File: src/rtl/ones_pkg.sv
// Shared constants, clamp limit and FSM state type for ones_word_gen.
// The ONES_WORD_GEN_SPREAD_EN build option only changes logic inside ones_bit_sched and ones_word_gen.
package ones_pkg;

  localparam int WIDTH = 16;
  localparam int CW    = $clog2(WIDTH + 1);
  localparam int IW    = $clog2(WIDTH);
  localparam int ACC_W = 6;

  localparam logic [CW-1:0] CLAMP_LIM = CW'(16);

  typedef enum logic [1:0] {
    IDLE  = 2'd0,
    BUILD = 2'd1,
    HOLD  = 2'd2
  } state_t;

endpackage

File: src/rtl/ones_bit_sched.sv
// Per-step bit decision: packed thermometer rule by default, or the evenly
// spread accumulator rule when ONES_WORD_GEN_SPREAD_EN is defined.
module ones_bit_sched
  import ones_pkg::*;
(
  input  logic [IW-1:0]    idx,
  input  logic [CW-1:0]    n,
  input  logic [ACC_W-1:0] acc,
  output logic             step_bit,
  output logic [ACC_W-1:0] acc_next
);

`ifdef ONES_WORD_GEN_SPREAD_EN
  logic [ACC_W-1:0] sum;
  logic             idx_unused;

  // The spread rule depends only on the running remainder, not the position.
  assign idx_unused = ^idx;

  always_comb begin
    sum      = acc + ACC_W'(n);
    step_bit = (sum >= ACC_W'(CLAMP_LIM));
    acc_next = step_bit ? (sum - ACC_W'(CLAMP_LIM)) : sum;
  end
`else
  assign step_bit = (CW'(idx) < n);
  assign acc_next = acc;
`endif

endmodule

File: src/rtl/ones_word_gen.sv
// Builds a 16-bit word with exactly n ones, one bit per clock, streaming each bit
// serially; ONES_WORD_GEN_SPREAD_EN selects the evenly-spread bit placement.
module ones_word_gen
  import ones_pkg::*;
(
  input  logic             clk,
  input  logic             rst_n,
  input  logic [CW-1:0]    cnt_in,
  input  logic             cnt_valid,
  output logic             cnt_ready,
  output logic [WIDTH-1:0] word_out,
  output logic             word_valid,
  input  logic             word_ready,
  output logic             ser_bit,
  output logic             ser_valid,
  output logic             busy,
  output logic             err
);

  state_t           state;
  state_t           state_next;
  logic [IW-1:0]    idx;
  logic [CW-1:0]    n;
  logic [CW-1:0]    n_clamp;
  logic             accept;
  logic             over;
  logic             last_step;
  logic             step_en;
  logic [IW-1:0]    s_idx;
  logic [CW-1:0]    s_n;
  logic [ACC_W-1:0] s_acc;
  logic [ACC_W-1:0] acc;
  logic [ACC_W-1:0] acc_next;
  logic             step_bit;
  logic             cnt_ready_d;
  logic             word_valid_d;
  logic             ser_bit_d;
  logic             ser_valid_d;
  logic             busy_d;
  logic             err_d;

  assign accept    = (state == IDLE) && cnt_valid;
  assign over      = (cnt_in > CLAMP_LIM);
  assign n_clamp   = over ? CLAMP_LIM : cnt_in;
  // idx wraps to 0 after bit 15 is emitted; that wrapped cycle closes BUILD.
  assign last_step = (state == BUILD) && (idx == '0);
  assign step_en   = (state == BUILD) && !last_step;

  // Bit 0 is decided in the accept cycle straight from the clamped input.
  assign s_idx = accept ? '0 : idx;
  assign s_n   = accept ? n_clamp : n;
  assign s_acc = accept ? '0 : acc;

  ones_bit_sched u_sched (
    .idx      (s_idx),
    .n        (s_n),
    .acc      (s_acc),
    .step_bit (step_bit),
    .acc_next (acc_next)
  );

`ifdef ONES_WORD_GEN_SPREAD_EN
  always_ff @(posedge clk or negedge rst_n) begin
    if (!rst_n) begin
      acc <= '0;
    end else if (accept || step_en) begin
      acc <= acc_next;
    end
  end
`else
  logic acc_unused;

  assign acc        = '0;
  assign acc_unused = ^acc_next;
`endif

  always_ff @(posedge clk or negedge rst_n) begin
    if (!rst_n) begin
      state <= IDLE;
    end else begin
      state <= state_next;
    end
  end

  always_comb begin
    state_next = state;
    case (state)
      IDLE:    if (cnt_valid)  state_next = BUILD;
      BUILD:   if (last_step)  state_next = HOLD;
      HOLD:    if (word_ready) state_next = IDLE;
      default:                 state_next = IDLE;
    endcase
  end

  always_comb begin
    cnt_ready_d  = (state_next == IDLE);
    busy_d       = (state_next != IDLE);
    word_valid_d = (state_next == HOLD);
    ser_valid_d  = accept || step_en;
    ser_bit_d    = ser_valid_d && step_bit;
    err_d        = accept && over;
  end

  always_ff @(posedge clk or negedge rst_n) begin
    if (!rst_n) begin
      cnt_ready  <= 1'b1;
      busy       <= 1'b0;
      word_valid <= 1'b0;
      ser_valid  <= 1'b0;
      ser_bit    <= 1'b0;
      err        <= 1'b0;
    end else begin
      cnt_ready  <= cnt_ready_d;
      busy       <= busy_d;
      word_valid <= word_valid_d;
      ser_valid  <= ser_valid_d;
      ser_bit    <= ser_bit_d;
      err        <= err_d;
    end
  end

  always_ff @(posedge clk or negedge rst_n) begin
    if (!rst_n) begin
      idx      <= '0;
      n        <= '0;
      word_out <= '0;
    end else if (accept) begin
      n        <= n_clamp;
      idx      <= IW'(1);
      word_out <= WIDTH'(step_bit);
    end else if (step_en) begin
      word_out[idx] <= step_bit;
      idx           <= idx + IW'(1);
    end
  end

endmodule
File: config.mk
export PLATFORM = asap7
export DESIGN_NAME = ones_word_gen
export DESIGN_NICKNAME = d
export VERILOG_FILES = /design/src/rtl/ones_pkg.sv /design/src/rtl/ones_bit_sched.sv /design/src/rtl/ones_word_gen.sv
export SDC_FILE = /design/constraint.sdc
export NUM_CORES = 1
export LEC_CHECK = 0
export BUFFER_PORTS_ARGS = -buffer_cell BUFx2_ASAP7_75t_R
export CAP_MARGIN = 10
export CORE_MARGIN = 1
export CORE_UTILIZATION = 56
export CORNER = TC
export CTS_CLUSTER_SIZE = 14
export DETAILED_ROUTE_END_ITERATION = 10
export HOLD_SLACK_MARGIN = 10.0
export PLACE_DENSITY = 0.8
export REMOVE_ABC_BUFFERS = 1
export SYNTH_ARGS = -nofsm -noshare
export SYNTH_HDL_FRONTEND = slang
export SYNTH_HIERARCHICAL = 1
export SYNTH_MINIMUM_KEEP_SIZE = 0
export SYNTH_SLANG_ARGS = --single-unit
File: constraint.sdc
# times in ps, capacitances in fF
create_clock -name clk -period 635 [get_ports clk]
set_input_delay 95.25 -clock clk [delete_from_list [all_inputs] [get_ports clk]]
set_output_delay 95.25 -clock clk [all_outputs]
set_load 2 [all_outputs]
==> results of run 1 <==
worst min-delay path by stage:
stage | from | end | cells after the start
finish | n[0]$_DFF_PN0_ | n[0]$_DFF_PN0_ | 1
global placement | n[0]$_DFF_PN0_ | n[0]$_DFF_PN0_ | 1
global route | n[0]$_DFF_PN0_ | n[0]$_DFF_PN0_ | 1
floorplan | n[0]$_DFF_PN0_ | n[0]$_DFF_PN0_ | 1
CTS | n[0]$_DFF_PN0_ | n[0]$_DFF_PN0_ | 1
detailed placement | n[0]$_DFF_PN0_ | n[0]$_DFF_PN0_ | 1
placed cells by master, fill, tap and decap left out, types with 4 or more instances in the layout:
master	instances
OAI21x1_ASAP7_75t_R	4
NOR2x1_ASAP7_75t_R	7
DFFASRHQNx1_ASAP7_75t_R	31
AND2x2_ASAP7_75t_R	7
OA21x2_ASAP7_75t_R	14
AOI21x1_ASAP7_75t_R	12
NAND2x1_ASAP7_75t_R	5
TIEHIx1_ASAP7_75t_R	31
AO21x1_ASAP7_75t_R	5
INVx1_ASAP7_75t_R	33
OR3x1_ASAP7_75t_R	9
AND4x1_ASAP7_75t_R	4
BUFx2_ASAP7_75t_R	37
AND3x1_ASAP7_75t_R	16
cell type report:
cell class,count,share of cell area
Sequential cell,31,0.402
Multi-Input combinational cell,100,0.347
Timing Repair Buffer,30,0.0748
Inverter,36,0.0573
Tap cell,48,0.0479
Tie cell,31,0.0464
Clock buffer,8,0.0244
worst reg2reg max path, stage delays in order (launching register included):
cell	delay [ps]
DFFASRHQNx1_ASAP7_75t_R	91
INVx4_ASAP7_75t_R	17
OR3x1_ASAP7_75t_R	92
OR3x1_ASAP7_75t_R	55
OAI21x1_ASAP7_75t_R	14
OR2x6_ASAP7_75t_R	29
AO222x2_ASAP7_75t_R	23
AND4x2_ASAP7_75t_R	58
AND5x1_ASAP7_75t_R	49
OA21x2_ASAP7_75t_R	23
flip-flops by register name (all words and copies together), names as in the netlist:
register   flops
idx            4
n              5
err            1
state          2
ser_bit        1
busy           1
word_out      16
cnt_ready      1
layer usage:
metal  vias to the layer above  track usage  part of all wire
M1                         664            -                 -
M2                         900        0.149              0.37
M3                          98        0.124              0.47
M4                          26       0.0313              0.11
M5                           0       0.0288             0.046
M6                           0            0                 0
M7                           -            0                 0
power by group through the flow:
stage | clock (mW) | sequential [mW] | combinational, mW
after floorplan | 0 | 0.0977 | 0.125
after global placement | 0 | 0.100 | 0.152
after detailed placement | 0 | 0.101 | 0.153
after CTS | 0.0363 | 0.0988 | 0.153
after global routing | 0.0380 | 0.100 | 0.160
final | 0.0359 | 0.0988 | 0.153
per-stage QoR:
step	worst slack (ps)	util	cells	total power, mW	hold slack [ps]
floorplan	203	-	198	0.223	52.8
detailed placement	157	0.668	276	0.253	55.4
global route	155	0.685	284	0.298	55.8
global placement	159	0.668	276	0.252	54.8
CTS	171	0.685	284	0.288	54.0
finish	166	0.685	284	0.287	54.5
==> run_summary.xml, run 1 <==
<?xml version="1.0" encoding="UTF-8"?>
<metrics>
  <group name="critical_path">
    <metric name="timing.critical_path.cells" unit="">INVx4 -&gt; OR3x1 -&gt; OR3x1 -&gt; OAI21x1 -&gt; OR2x6 -&gt; AO222x2 -&gt; AND4x2 -&gt; AND5x1 -&gt; OA21x2</metric>
    <metric name="timing.critical_path.slowest_cell_delay" unit="ps">92</metric>
    <metric name="worstPathRequired" unit="ps">667</metric>
    <metric name="cp_data_arrival_time" unit="ps">501</metric>
    <metric name="critPathLaunch" unit="">state[1]$_DFF_PN0_</metric>
    <metric name="cp-end-kind" unit="">flip-flop</metric>
    <metric name="ff2ff_path_depth" unit="">9</metric>
    <metric name="worst_r2r_startpoint" unit="">state[1]$_DFF_PN0_</metric>
    <metric name="path_common_cell" unit="">OR3x1_ASAP7_75t_R</metric>
    <metric name="worst-path-buf-inv" unit="">1</metric>
    <metric name="crit_path_end" unit="">word_out[3]$_DFFE_PN0P_</metric>
    <metric name="r2r_end" unit="">word_out[3]$_DFFE_PN0P_</metric>
    <metric name="slowest_stage_cell_cp" unit="">OR3x1_ASAP7_75t_R</metric>
    <metric name="critPathKind" unit="">flip-flop to flip-flop</metric>
    <metric name="critical_path_peak_fanout" unit="">26</metric>
    <metric name="setup.reg_to_reg.worst_slack" unit="ps">166</metric>
    <metric name="critPathLaunchType" unit="">flip-flop</metric>
    <metric name="worst-path-stages" unit="">9</metric>
    <metric name="kind_of_cell_adding_the_most_delay_to_the_critical_path" unit="">simple AND/OR/NAND/NOR gates</metric>
  </group>
  <group name="run_status">
    <metric name="outcome" unit="">complete, no violations</metric>
  </group>
  <group name="floorplan">
    <metric name="fp.coreArea" unit="sq um">42.7</metric>
    <metric name="die_w" unit="um">8.67</metric>
    <metric name="design.die.area" unit="sq um">75.1</metric>
    <metric name="die_h" unit="um">8.67</metric>
    <metric name="floorplan.rows" unit="">24</metric>
    <metric name="io-pin-count" unit="">31</metric>
    <metric name="initial_utilization" unit="">0.583</metric>
  </group>
  <group name="routing">
    <metric name="dr.first_iter.drc_count" unit="">27</metric>
    <metric name="detail_routed_net_length_per_standard_cell" unit="um">1.39</metric>
    <metric name="drt-m2-wl" unit="um">145</metric>
    <metric name="detail-route-antenna-nets" unit="">0</metric>
    <metric name="route.final.wire_length" unit="um">394</metric>
    <metric name="detail_route.first_pass.iterations" unit="">3</metric>
    <metric name="dr_wl_m4" unit="um">45</metric>
    <metric name="drc" unit="">0</metric>
    <metric name="dr_wl_m3" unit="um">185</metric>
    <metric name="post_dr_vias_cell" unit="">5.94</metric>
    <metric name="dr_total_vias" unit="">1688</metric>
  </group>
  <group name="clock_network">
    <metric name="cts_tree" unit="">done</metric>
    <metric name="cts_setup_buffers" unit="">0</metric>
    <metric name="tritoncts.num_buffers" unit="">5</metric>
    <metric name="clkLatencyLatePin" unit="ps">49</metric>
    <metric name="cts.reportedPaths.clkPinSlew" unit="ps">29</metric>
    <metric name="h_tree_lvl_count" unit="">2</metric>
    <metric name="number_of_resized_instances_in_the_post_cts_repair_step" unit="">0</metric>
    <metric name="cts_root_buf" unit="">BUFx2_ASAP7_75t_R</metric>
    <metric name="clk_path_buf_depth" unit="">2</metric>
    <metric name="cts_hold_buffers" unit="">0</metric>
    <metric name="clock_sink_count" unit="">31</metric>
  </group>
  <group name="global_route">
    <metric name="grt_use_total" unit="">0.0677</metric>
    <metric name="grt_pass1_vias" unit="">1549</metric>
    <metric name="wire_length_of_the_first_global_routing_pass" unit="um">665</metric>
    <metric name="overflow" unit="">0</metric>
    <metric name="grt_max_degree" unit="">32</metric>
  </group>
  <group name="cells_and_area">
    <metric name="area.sequential" unit="sq um">11.8</metric>
    <metric name="num-nets-final" unit="">244</metric>
    <metric name="final_design_area_no_fill" unit="sq um">29.2</metric>
    <metric name="total_area_of_multi_input_combinational_cells" unit="sq um">10.2</metric>
    <metric name="drive_above_1_share" unit="">0.314</metric>
    <metric name="layout.filler_cells" unit="">243</metric>
    <metric name="antenna-diode-count" unit="">0</metric>
    <metric name="areaGrowthSynthToFinish" unit="%">17.5</metric>
  </group>
  <group name="sta">
    <metric name="grt_setup_unrepaired" unit="">false</metric>
    <metric name="max_clk_rate" unit="GHz">2.13</metric>
    <metric name="finalMaxSlewViolations" unit="">0</metric>
    <metric name="finalSetupTns" unit="ps">0</metric>
    <metric name="period_minus_slack" unit="ps">469</metric>
    <metric name="final-hold-violation-count" unit="">0</metric>
    <metric name="final.period_utilization" unit="">0.739</metric>
    <metric name="fin_skew" unit="ps">5.14</metric>
    <metric name="worst_pin_slew" unit="ps">184</metric>
    <metric name="setup_viol" unit="">0</metric>
    <metric name="timing.slew.headroom" unit="">0.424</metric>
  </group>
  <group name="logic_synthesis">
    <metric name="synthCells" unit="">180</metric>
    <metric name="synthesis.yosys.warnings" unit="">33</metric>
    <metric name="syn-cell-area" unit="sq um">24.9</metric>
    <metric name="postSynthAreaPerCell" unit="sq um">0.138</metric>
  </group>
  <group name="placement">
    <metric name="place_area" unit="sq um">28.5</metric>
    <metric name="routabilityCongestion" unit="">0.494</metric>
    <metric name="place_hpwl" unit="um">297</metric>
    <metric name="port_buffers" unit="">30</metric>
  </group>
  <group name="power_and_ir_drop">
    <metric name="cellPowerDensity" unit="nW/um^2">9820</metric>
    <metric name="p_int" unit="uW">164</metric>
    <metric name="power_switching" unit="uW">123</metric>
    <metric name="vdd_ir_drop_max" unit="mV">1.99</metric>
    <metric name="swShare" unit="">0.428</metric>
    <metric name="pwr-share-clk" unit="">0.125</metric>
    <metric name="static-leakage-power" unit="nW">20.2</metric>
    <metric name="comb_power_share" unit="">0.531</metric>
    <metric name="sequentialPowerShare" unit="">0.344</metric>
  </group>
  <group name="run">
    <metric name="maxCapViolCount" unit="">0</metric>
  </group>
  <group name="hold_path">
    <metric name="hold_class" unit="">flip-flop to flip-flop</metric>
  </group>
</metrics>
Power figures use the tool's default switching activity.
==> run 2: changes to the inputs <==
--- a/config.mk
+++ b/config.mk
@@ -8,12 +8,12 @@
 export BUFFER_PORTS_ARGS = -buffer_cell BUFx2_ASAP7_75t_R
 export CAP_MARGIN = 10
 export CORE_MARGIN = 1
-export CORE_UTILIZATION = 56
+export CORE_UTILIZATION = 51
 export CORNER = TC
 export CTS_CLUSTER_SIZE = 14
 export DETAILED_ROUTE_END_ITERATION = 10
 export HOLD_SLACK_MARGIN = 10.0
-export PLACE_DENSITY = 0.8
+export PLACE_DENSITY = 0.77
 export REMOVE_ABC_BUFFERS = 1
 export SYNTH_ARGS = -nofsm -noshare
 export SYNTH_HDL_FRONTEND = slang
==> constraint.sdc (replaced) <==
# times in ps, capacitances in fF
create_clock -name clk -period 400 [get_ports clk]
set_input_delay 60 -clock clk [delete_from_list [all_inputs] [get_ports clk]]
set_output_delay 60 -clock clk [all_outputs]
set_load 2 [all_outputs]
==> run 2 against run 1 <==
  * Fmax grew 22%
  * Cell area grew 1.5%
  * Worst setup slack worse by 150 ps
  * Critical path type unchanged
  * Largest cell class unchanged
==> run_summary.xml, run 2 (synthesized netlist as in run 1, its figures left out) <==
<?xml version="1.0" encoding="UTF-8"?>
<metrics>
  <group name="run_status">
    <metric name="outcome" unit="">complete, no violations</metric>
  </group>
  <group name="cells_and_area">
    <metric name="areaGrowthSynthToFinish" unit="%">19.3</metric>
    <metric name="largestRegisters" unit="">word_out x16, n x5, idx x4</metric>
    <metric name="largest_reg_flops" unit="">16</metric>
    <metric name="largest_register" unit="">word_out</metric>
    <metric name="final_core_utilization" unit="">0.637</metric>
    <metric name="final_common_cell" unit="">BUFx2_ASAP7_75t_R</metric>
    <metric name="layout.cells.non_filler" unit="">289</metric>
    <metric name="num-nets-final" unit="">248</metric>
    <metric name="layout_common_cells" unit="">35 x BUFx2_ASAP7_75t_R, 33 x INVx1_ASAP7_75t_R, 31 x DFFASRHQNx1_ASAP7_75t_R, 31 x TIEHIx1_ASAP7_75t_R, 16 x AND3x1_ASAP7_75t_R</metric>
    <metric name="drive_above_1_share" unit="">0.326</metric>
    <metric name="layout.filler_cells" unit="">283</metric>
    <metric name="antenna-diode-count" unit="">0</metric>
  </group>
  <group name="routing">
    <metric name="post_dr_vias_cell" unit="">5.87</metric>
    <metric name="detail_routed_net_length_per_standard_cell" unit="um">1.44</metric>
    <metric name="drt-m2-wl" unit="um">163</metric>
    <metric name="dr_total_vias" unit="">1695</metric>
    <metric name="detail_route.first_pass.iterations" unit="">2</metric>
    <metric name="route.final.wire_length" unit="um">417</metric>
    <metric name="drc" unit="">0</metric>
    <metric name="dr.first_iter.drc_count" unit="">47</metric>
    <metric name="highest-signal-layer" unit="">M5</metric>
    <metric name="detail-route-antenna-nets" unit="">0</metric>
    <metric name="dr_wl_m3" unit="um">195</metric>
    <metric name="dr_wl_m4" unit="um">39</metric>
  </group>
  <group name="clock_network">
    <metric name="cts_root_buf" unit="">BUFx2_ASAP7_75t_R</metric>
    <metric name="h_tree_lvl_count" unit="">2</metric>
    <metric name="clkLatencyLatePin" unit="ps">51</metric>
    <metric name="cts_hold_buffers" unit="">0</metric>
    <metric name="cts.reportedPaths.clkPinSlew" unit="ps">30</metric>
    <metric name="clock_sink_count" unit="">31</metric>
    <metric name="cts_setup_buffers" unit="">0</metric>
    <metric name="cts_tree" unit="">done</metric>
    <metric name="tritoncts.num_buffers" unit="">5</metric>
    <metric name="clk_path_buf_depth" unit="">2</metric>
  </group>
  <group name="global_route">
    <metric name="wire_length_of_the_first_global_routing_pass" unit="um">693</metric>
    <metric name="grt_max_degree" unit="">32</metric>
    <metric name="overflow" unit="">0</metric>
    <metric name="grt_use_total" unit="">0.0701</metric>
    <metric name="grt_pass1_vias" unit="">1528</metric>
  </group>
  <group name="power_and_ir_drop">
    <metric name="swShare" unit="">0.422</metric>
    <metric name="pwr-share-clk" unit="">0.129</metric>
    <metric name="p_int" unit="uW">272</metric>
    <metric name="sequentialPowerShare" unit="">0.329</metric>
    <metric name="comb_power_share" unit="">0.542</metric>
    <metric name="vdd_ir_drop_max" unit="mV">3.13</metric>
    <metric name="power_switching" unit="uW">198</metric>
    <metric name="static-leakage-power" unit="nW">20.9</metric>
    <metric name="cellPowerDensity" unit="nW/um^2">15800</metric>
  </group>
  <group name="sta">
    <metric name="final.period_utilization" unit="">0.965</metric>
    <metric name="fin_skew" unit="ps">4.82</metric>
    <metric name="grt_setup_unrepaired" unit="">false</metric>
    <metric name="setup_ws" unit="ps">14.0</metric>
    <metric name="finalMaxSlewViolations" unit="">0</metric>
    <metric name="timing.slew.headroom" unit="">0.583</metric>
    <metric name="setup_viol" unit="">0</metric>
    <metric name="max_clk_rate" unit="GHz">2.59</metric>
    <metric name="worst_pin_slew" unit="ps">133</metric>
    <metric name="period_minus_slack" unit="ps">386</metric>
    <metric name="final-hold-violation-count" unit="">0</metric>
  </group>
  <group name="critical_path">
    <metric name="cp_data_arrival_time" unit="ps">420</metric>
    <metric name="critPathKind" unit="">flip-flop to flip-flop</metric>
    <metric name="cp-end-kind" unit="">flip-flop</metric>
    <metric name="worstPathRequired" unit="ps">434</metric>
    <metric name="critical_path_peak_fanout" unit="">15</metric>
    <metric name="critPathLaunchType" unit="">flip-flop</metric>
  </group>
  <group name="floorplan">
    <metric name="design.die.area" unit="sq um">80.7</metric>
    <metric name="io-pin-count" unit="">31</metric>
    <metric name="fp.coreArea" unit="sq um">46.7</metric>
    <metric name="die_h" unit="um">8.99</metric>
    <metric name="die_w" unit="um">8.99</metric>
    <metric name="floorplan.rows" unit="">25</metric>
    <metric name="initial_utilization" unit="">0.533</metric>
  </group>
  <group name="placement">
    <metric name="place_hpwl" unit="um">311</metric>
    <metric name="routabilityCongestion" unit="">0.490</metric>
    <metric name="detailedPlace.worstSlack" unit="ps">16.6</metric>
    <metric name="cells_after_dpl" unit="">282</metric>
    <metric name="port_buffers" unit="">30</metric>
  </group>
  <group name="run">
    <metric name="maxCapViolCount" unit="">0</metric>
  </group>
  <group name="hold_path">
    <metric name="hold_class" unit="">input pin to async pin</metric>
  </group>
</metrics>
-- run 2: cell count changes in the layout (fill, tap and decap cells not counted), sizes merged --
cell,before,now
BUF,38,41
-- run 2: per-stage QoR --
step                hold slack, ps  cell area [sq um]  total power, mW  setup TNS (ps)
global route                  26.8               29.7            0.490               0
CTS                           27.9               29.7            0.473               0
detailed placement            54.7               28.9            0.413               0
finish                        27.9               29.7            0.471               0
global placement              54.9               28.9            0.410               0
floorplan                     33.3               24.9            0.354            -217
-- run 2: area by class of cell --
cell class	instances	area, sq um	area share
flip-flops and latches	31	11.8	0.396
multi-input cells	100	10.2	0.343
repair buffers	34	2.54	0.0854
inverters	36	1.68	0.0565
well taps	50	1.46	0.0491
tie cells	31	1.36	0.0457
clock buffers	7	0.744	0.0250
-- run 2: power by group through the flow --
stage	Clock, mW	Combinational [mW]	Sequential (mW)
after global placement	0	0.253	0.157
after CTS	0.0622	0.256	0.155
after global routing	0.0648	0.268	0.157
after floorplan	0	0.198	0.155
after detailed placement	0	0.255	0.158
final	0.0609	0.255	0.155
-- run 2: repair_timing --
action / 4_1_cts / 5_1_grt
resized for setup: 0 / 1
endpoints found under the hold margin: 0 / 0
setup endpoints to repair: 0 / 3
-- run 2: worst paths after layout --
path                                     from                        to  slack, ps  cells past startpoint
setup / recovery           state[0]$_DFF_PN0_  word_out[11]$_DFFE_PN0P_         14                     10
hold / removal                          rst_n   word_out[4]$_DFFE_PN0P_         28                      1
setup reg to reg           state[0]$_DFF_PN0_  word_out[11]$_DFFE_PN0P_         14                     10
hold reg to reg                n[0]$_DFF_PN0_            n[0]$_DFF_PN0_         54                      1
max in group asynchronous               rst_n       cnt_ready$_DFF_PN1_        306                      1
min in group clk                    cnt_in[4]             err$_DFF_PN0_         29                      2
-- run 2: worst max-delay path, cell delays in order (launching register included) --
cell and delay (ps):
DFFASRHQNx1_ASAP7_75t_R 82, INVx4_ASAP7_75t_R 17, OR3x2_ASAP7_75t_R 48, OR3x1_ASAP7_75t_R 36, OAI21x1_ASAP7_75t_R 11, AO22x2_ASAP7_75t_R 28, AO222x2_ASAP7_75t_R 25, AND4x2_ASAP7_75t_R 36
BUFx3_ASAP7_75t_R 32, AND3x1_ASAP7_75t_R 30, OA21x2_ASAP7_75t_R 22
-- run 2: per-layer routing --
layer  global-route usage  up-vias
M1                      -      671
M2                  0.151      916
M3                  0.131       84
M4                 0.0341       24
M5                 0.0297        0
M6                      0        0
M7                      0        -
==> run 3: changes to the inputs <==
==> constraint.sdc (replaced) <==
# times in ps, capacitances in fF
create_clock -name clk -period 400 [get_ports clk]
set_input_delay 80 -clock clk [delete_from_list [all_inputs] [get_ports clk]]
set_output_delay 80 -clock clk [all_outputs]
set_load 2 [all_outputs]
==> run 3 against run 2 <==
  * Cell area up 0.39%
  * Sequential cell count unchanged
  * Combinational power up 2%
  * Non-clock buffer count unchanged
  * Global-route usage up 0.13 points
  * Sequential share of layout area down 0.15 points
  * Register-to-register slack about the same
  * Final cell count up 0.35%
  * Clock-buffer cell count unchanged
  * First-iteration DRC count down 11%
  * Largest power group unchanged
==> run_summary.xml, run 3 (synthesized netlist as in run 1, its figures left out) <==
<?xml version="1.0" encoding="UTF-8"?>
<metrics>
  <group name="routing">
    <metric name="dr_wl_m3" unit="um">204</metric>
    <metric name="dr_wl_m4" unit="um">39</metric>
    <metric name="dr.first_iter.drc_count" unit="">42</metric>
    <metric name="drt-m2-wl" unit="um">170</metric>
    <metric name="drc" unit="">0</metric>
    <metric name="detail_route.first_pass.iterations" unit="">3</metric>
    <metric name="detail_routed_net_length_per_standard_cell" unit="um">1.50</metric>
    <metric name="dr_total_vias" unit="">1724</metric>
    <metric name="route.final.wire_length" unit="um">436</metric>
    <metric name="post_dr_vias_cell" unit="">5.94</metric>
    <metric name="detail-route-antenna-nets" unit="">0</metric>
  </group>
  <group name="cells_and_area">
    <metric name="areaGrowthSynthToFinish" unit="%">19.8</metric>
    <metric name="drive_above_1_share" unit="">0.325</metric>
    <metric name="largestRegisters" unit="">word_out x16, n x5, idx x4</metric>
    <metric name="largest_register" unit="">word_out</metric>
    <metric name="final_common_cell" unit="">BUFx2_ASAP7_75t_R</metric>
    <metric name="antenna-diode-count" unit="">0</metric>
    <metric name="num-nets-final" unit="">248</metric>
    <metric name="layout.cells.non_filler" unit="">290</metric>
    <metric name="layout_common_cells" unit="">35 x BUFx2_ASAP7_75t_R, 33 x INVx1_ASAP7_75t_R, 31 x DFFASRHQNx1_ASAP7_75t_R, 31 x TIEHIx1_ASAP7_75t_R, 16 x AND3x1_ASAP7_75t_R</metric>
    <metric name="final_core_utilization" unit="">0.639</metric>
    <metric name="largest_reg_flops" unit="">16</metric>
  </group>
  <group name="placement">
    <metric name="routabilityCongestion" unit="">0.516</metric>
    <metric name="place_hpwl" unit="um">316</metric>
    <metric name="cells_after_dpl" unit="">282</metric>
    <metric name="port_buffers" unit="">30</metric>
    <metric name="detailedPlace.worstSlack" unit="ps">15.2</metric>
  </group>
  <group name="critical_path">
    <metric name="cp-end-kind" unit="">flip-flop</metric>
    <metric name="ff2ff_path_depth" unit="">10</metric>
    <metric name="critical_path_peak_fanout" unit="">15</metric>
    <metric name="worstPathRequired" unit="ps">436</metric>
    <metric name="critPathLaunchType" unit="">flip-flop</metric>
    <metric name="critPathKind" unit="">flip-flop to flip-flop</metric>
    <metric name="cp_data_arrival_time" unit="ps">421</metric>
  </group>
  <group name="clock_network">
    <metric name="cts.reportedPaths.clkPinSlew" unit="ps">30</metric>
    <metric name="clock_sink_count" unit="">31</metric>
    <metric name="cts_tree" unit="">done</metric>
    <metric name="cts_hold_buffers" unit="">0</metric>
    <metric name="clk_path_buf_depth" unit="">2</metric>
    <metric name="clkLatencyLatePin" unit="ps">52</metric>
    <metric name="cts_root_buf" unit="">BUFx2_ASAP7_75t_R</metric>
    <metric name="cts_setup_buffers" unit="">0</metric>
    <metric name="h_tree_lvl_count" unit="">2</metric>
    <metric name="tritoncts.num_buffers" unit="">5</metric>
    <metric name="number_of_resized_instances_in_the_post_cts_repair_step" unit="">0</metric>
  </group>
  <group name="sta">
    <metric name="setup_viol" unit="">0</metric>
    <metric name="finalMaxSlewViolations" unit="">0</metric>
    <metric name="finalSetupTns" unit="ps">0</metric>
    <metric name="grt_setup_unrepaired" unit="">false</metric>
    <metric name="worst_pin_slew" unit="ps">137</metric>
    <metric name="final.period_utilization" unit="">0.963</metric>
    <metric name="timing.slew.headroom" unit="">0.570</metric>
    <metric name="max_clk_rate" unit="GHz">2.60</metric>
    <metric name="fin_skew" unit="ps">4.12</metric>
    <metric name="setup_ws" unit="ps">14.8</metric>
    <metric name="final-hold-violation-count" unit="">0</metric>
    <metric name="period_minus_slack" unit="ps">385</metric>
  </group>
  <group name="power_and_ir_drop">
    <metric name="static-leakage-power" unit="nW">21.1</metric>
    <metric name="vdd_ir_drop_max" unit="mV">3.57</metric>
    <metric name="cellPowerDensity" unit="nW/um^2">16100</metric>
  </group>
  <group name="global_route">
    <metric name="overflow" unit="">0</metric>
    <metric name="grt_max_degree" unit="">32</metric>
    <metric name="wire_length_of_the_first_global_routing_pass" unit="um">713</metric>
    <metric name="grt_use_total" unit="">0.0714</metric>
    <metric name="grt_pass1_vias" unit="">1581</metric>
  </group>
  <group name="floorplan">
    <metric name="initial_utilization" unit="">0.533</metric>
    <metric name="io-pin-count" unit="">31</metric>
    <metric name="die_w" unit="um">8.99</metric>
    <metric name="fp.coreArea" unit="sq um">46.7</metric>
    <metric name="design.die.area" unit="sq um">80.7</metric>
    <metric name="die_h" unit="um">8.99</metric>
    <metric name="floorplan.rows" unit="">25</metric>
  </group>
  <group name="run_status">
    <metric name="outcome" unit="">complete, no violations</metric>
  </group>
  <group name="run">
    <metric name="maxCapViolCount" unit="">0</metric>
  </group>
  <group name="hold_path">
    <metric name="hold_class" unit="">input pin to async pin</metric>
  </group>
</metrics>
run 3: cell types whose count changed in the layout (fill, tap and decap cells not counted):
cell,change
BUFx3_ASAP7_75t_R,-1
BUFx6f_ASAP7_75t_R,+1
INVx3_ASAP7_75t_R,+1
OR3x1_ASAP7_75t_R,+1
OR3x2_ASAP7_75t_R,-1
run 3: worst paths after layout:
path | start | to | slack (ps)
min in group clk | cnt_in[4] | err$_DFF_PN0_ | 49
max in group asynchronous | rst_n | cnt_ready$_DFF_PN1_ | 287
min reg2reg | n[1]$_DFF_PN0_ | n[1]$_DFF_PN0_ | 56
max reg2reg | state[0]$_DFF_PN0_ | word_out[5]$_DFFE_PN0P_ | 15
min | rst_n | word_out[15]$_DFFE_PN0P_ | 48
max | state[0]$_DFF_PN0_ | word_out[5]$_DFFE_PN0P_ | 15
run 3: area by class of cell:
type | instances | area (sq um)
clock inverter | 1 | 0.0729
tap | 50 | 1.46
fill | 261 | 16.8
timing repair buffer | 34 | 2.60
inverter | 36 | 1.68
sequential | 31 | 11.8
multi-input combinational | 100 | 10.2
tie | 31 | 1.36
clock buffer | 7 | 0.744
run 3: per-stage QoR:
stage                     power [mW]  area, sq um  hold slack [ps]
final                          0.479         29.8             48.2
after global routing           0.498         29.8             45.5
after CTS                      0.482         29.8             46.4
after detailed placement       0.418         29.0             57.1
after global placement         0.414         29.0             54.9
after floorplan                0.354         24.9             52.8
run 3: power breakdown:
part           internal [mW]  switching, mW
registers              0.125         0.0303
clock network         0.0324         0.0324
logic                  0.119          0.141
total                  0.276          0.203
run 3: metal layers:
| layer | track usage | vias up | share of wire |
|---|---|---|---|
| M7 | 0 | - | 0 |
| M6 | 0 | 0 | 0 |
| M5 | 0.0324 | 0 | 0.048 |
| M4 | 0.0299 | 27 | 0.089 |
| M3 | 0.131 | 91 | 0.47 |
| M2 | 0.158 | 934 | 0.39 |
| M1 | - | 672 | - |
run 3: worst max-delay path, cell delays in order (launching register included):
cell                     delay, ps
DFFASRHQNx1_ASAP7_75t_R         82
INVx4_ASAP7_75t_R               17
OR3x1_ASAP7_75t_R               51
OR3x1_ASAP7_75t_R               39
OAI21x1_ASAP7_75t_R             14
OR2x6_ASAP7_75t_R               27
AO222x2_ASAP7_75t_R             23
AND4x2_ASAP7_75t_R              37
BUFx6f_ASAP7_75t_R              25
AND3x1_ASAP7_75t_R              26
OA21x2_ASAP7_75t_R              22
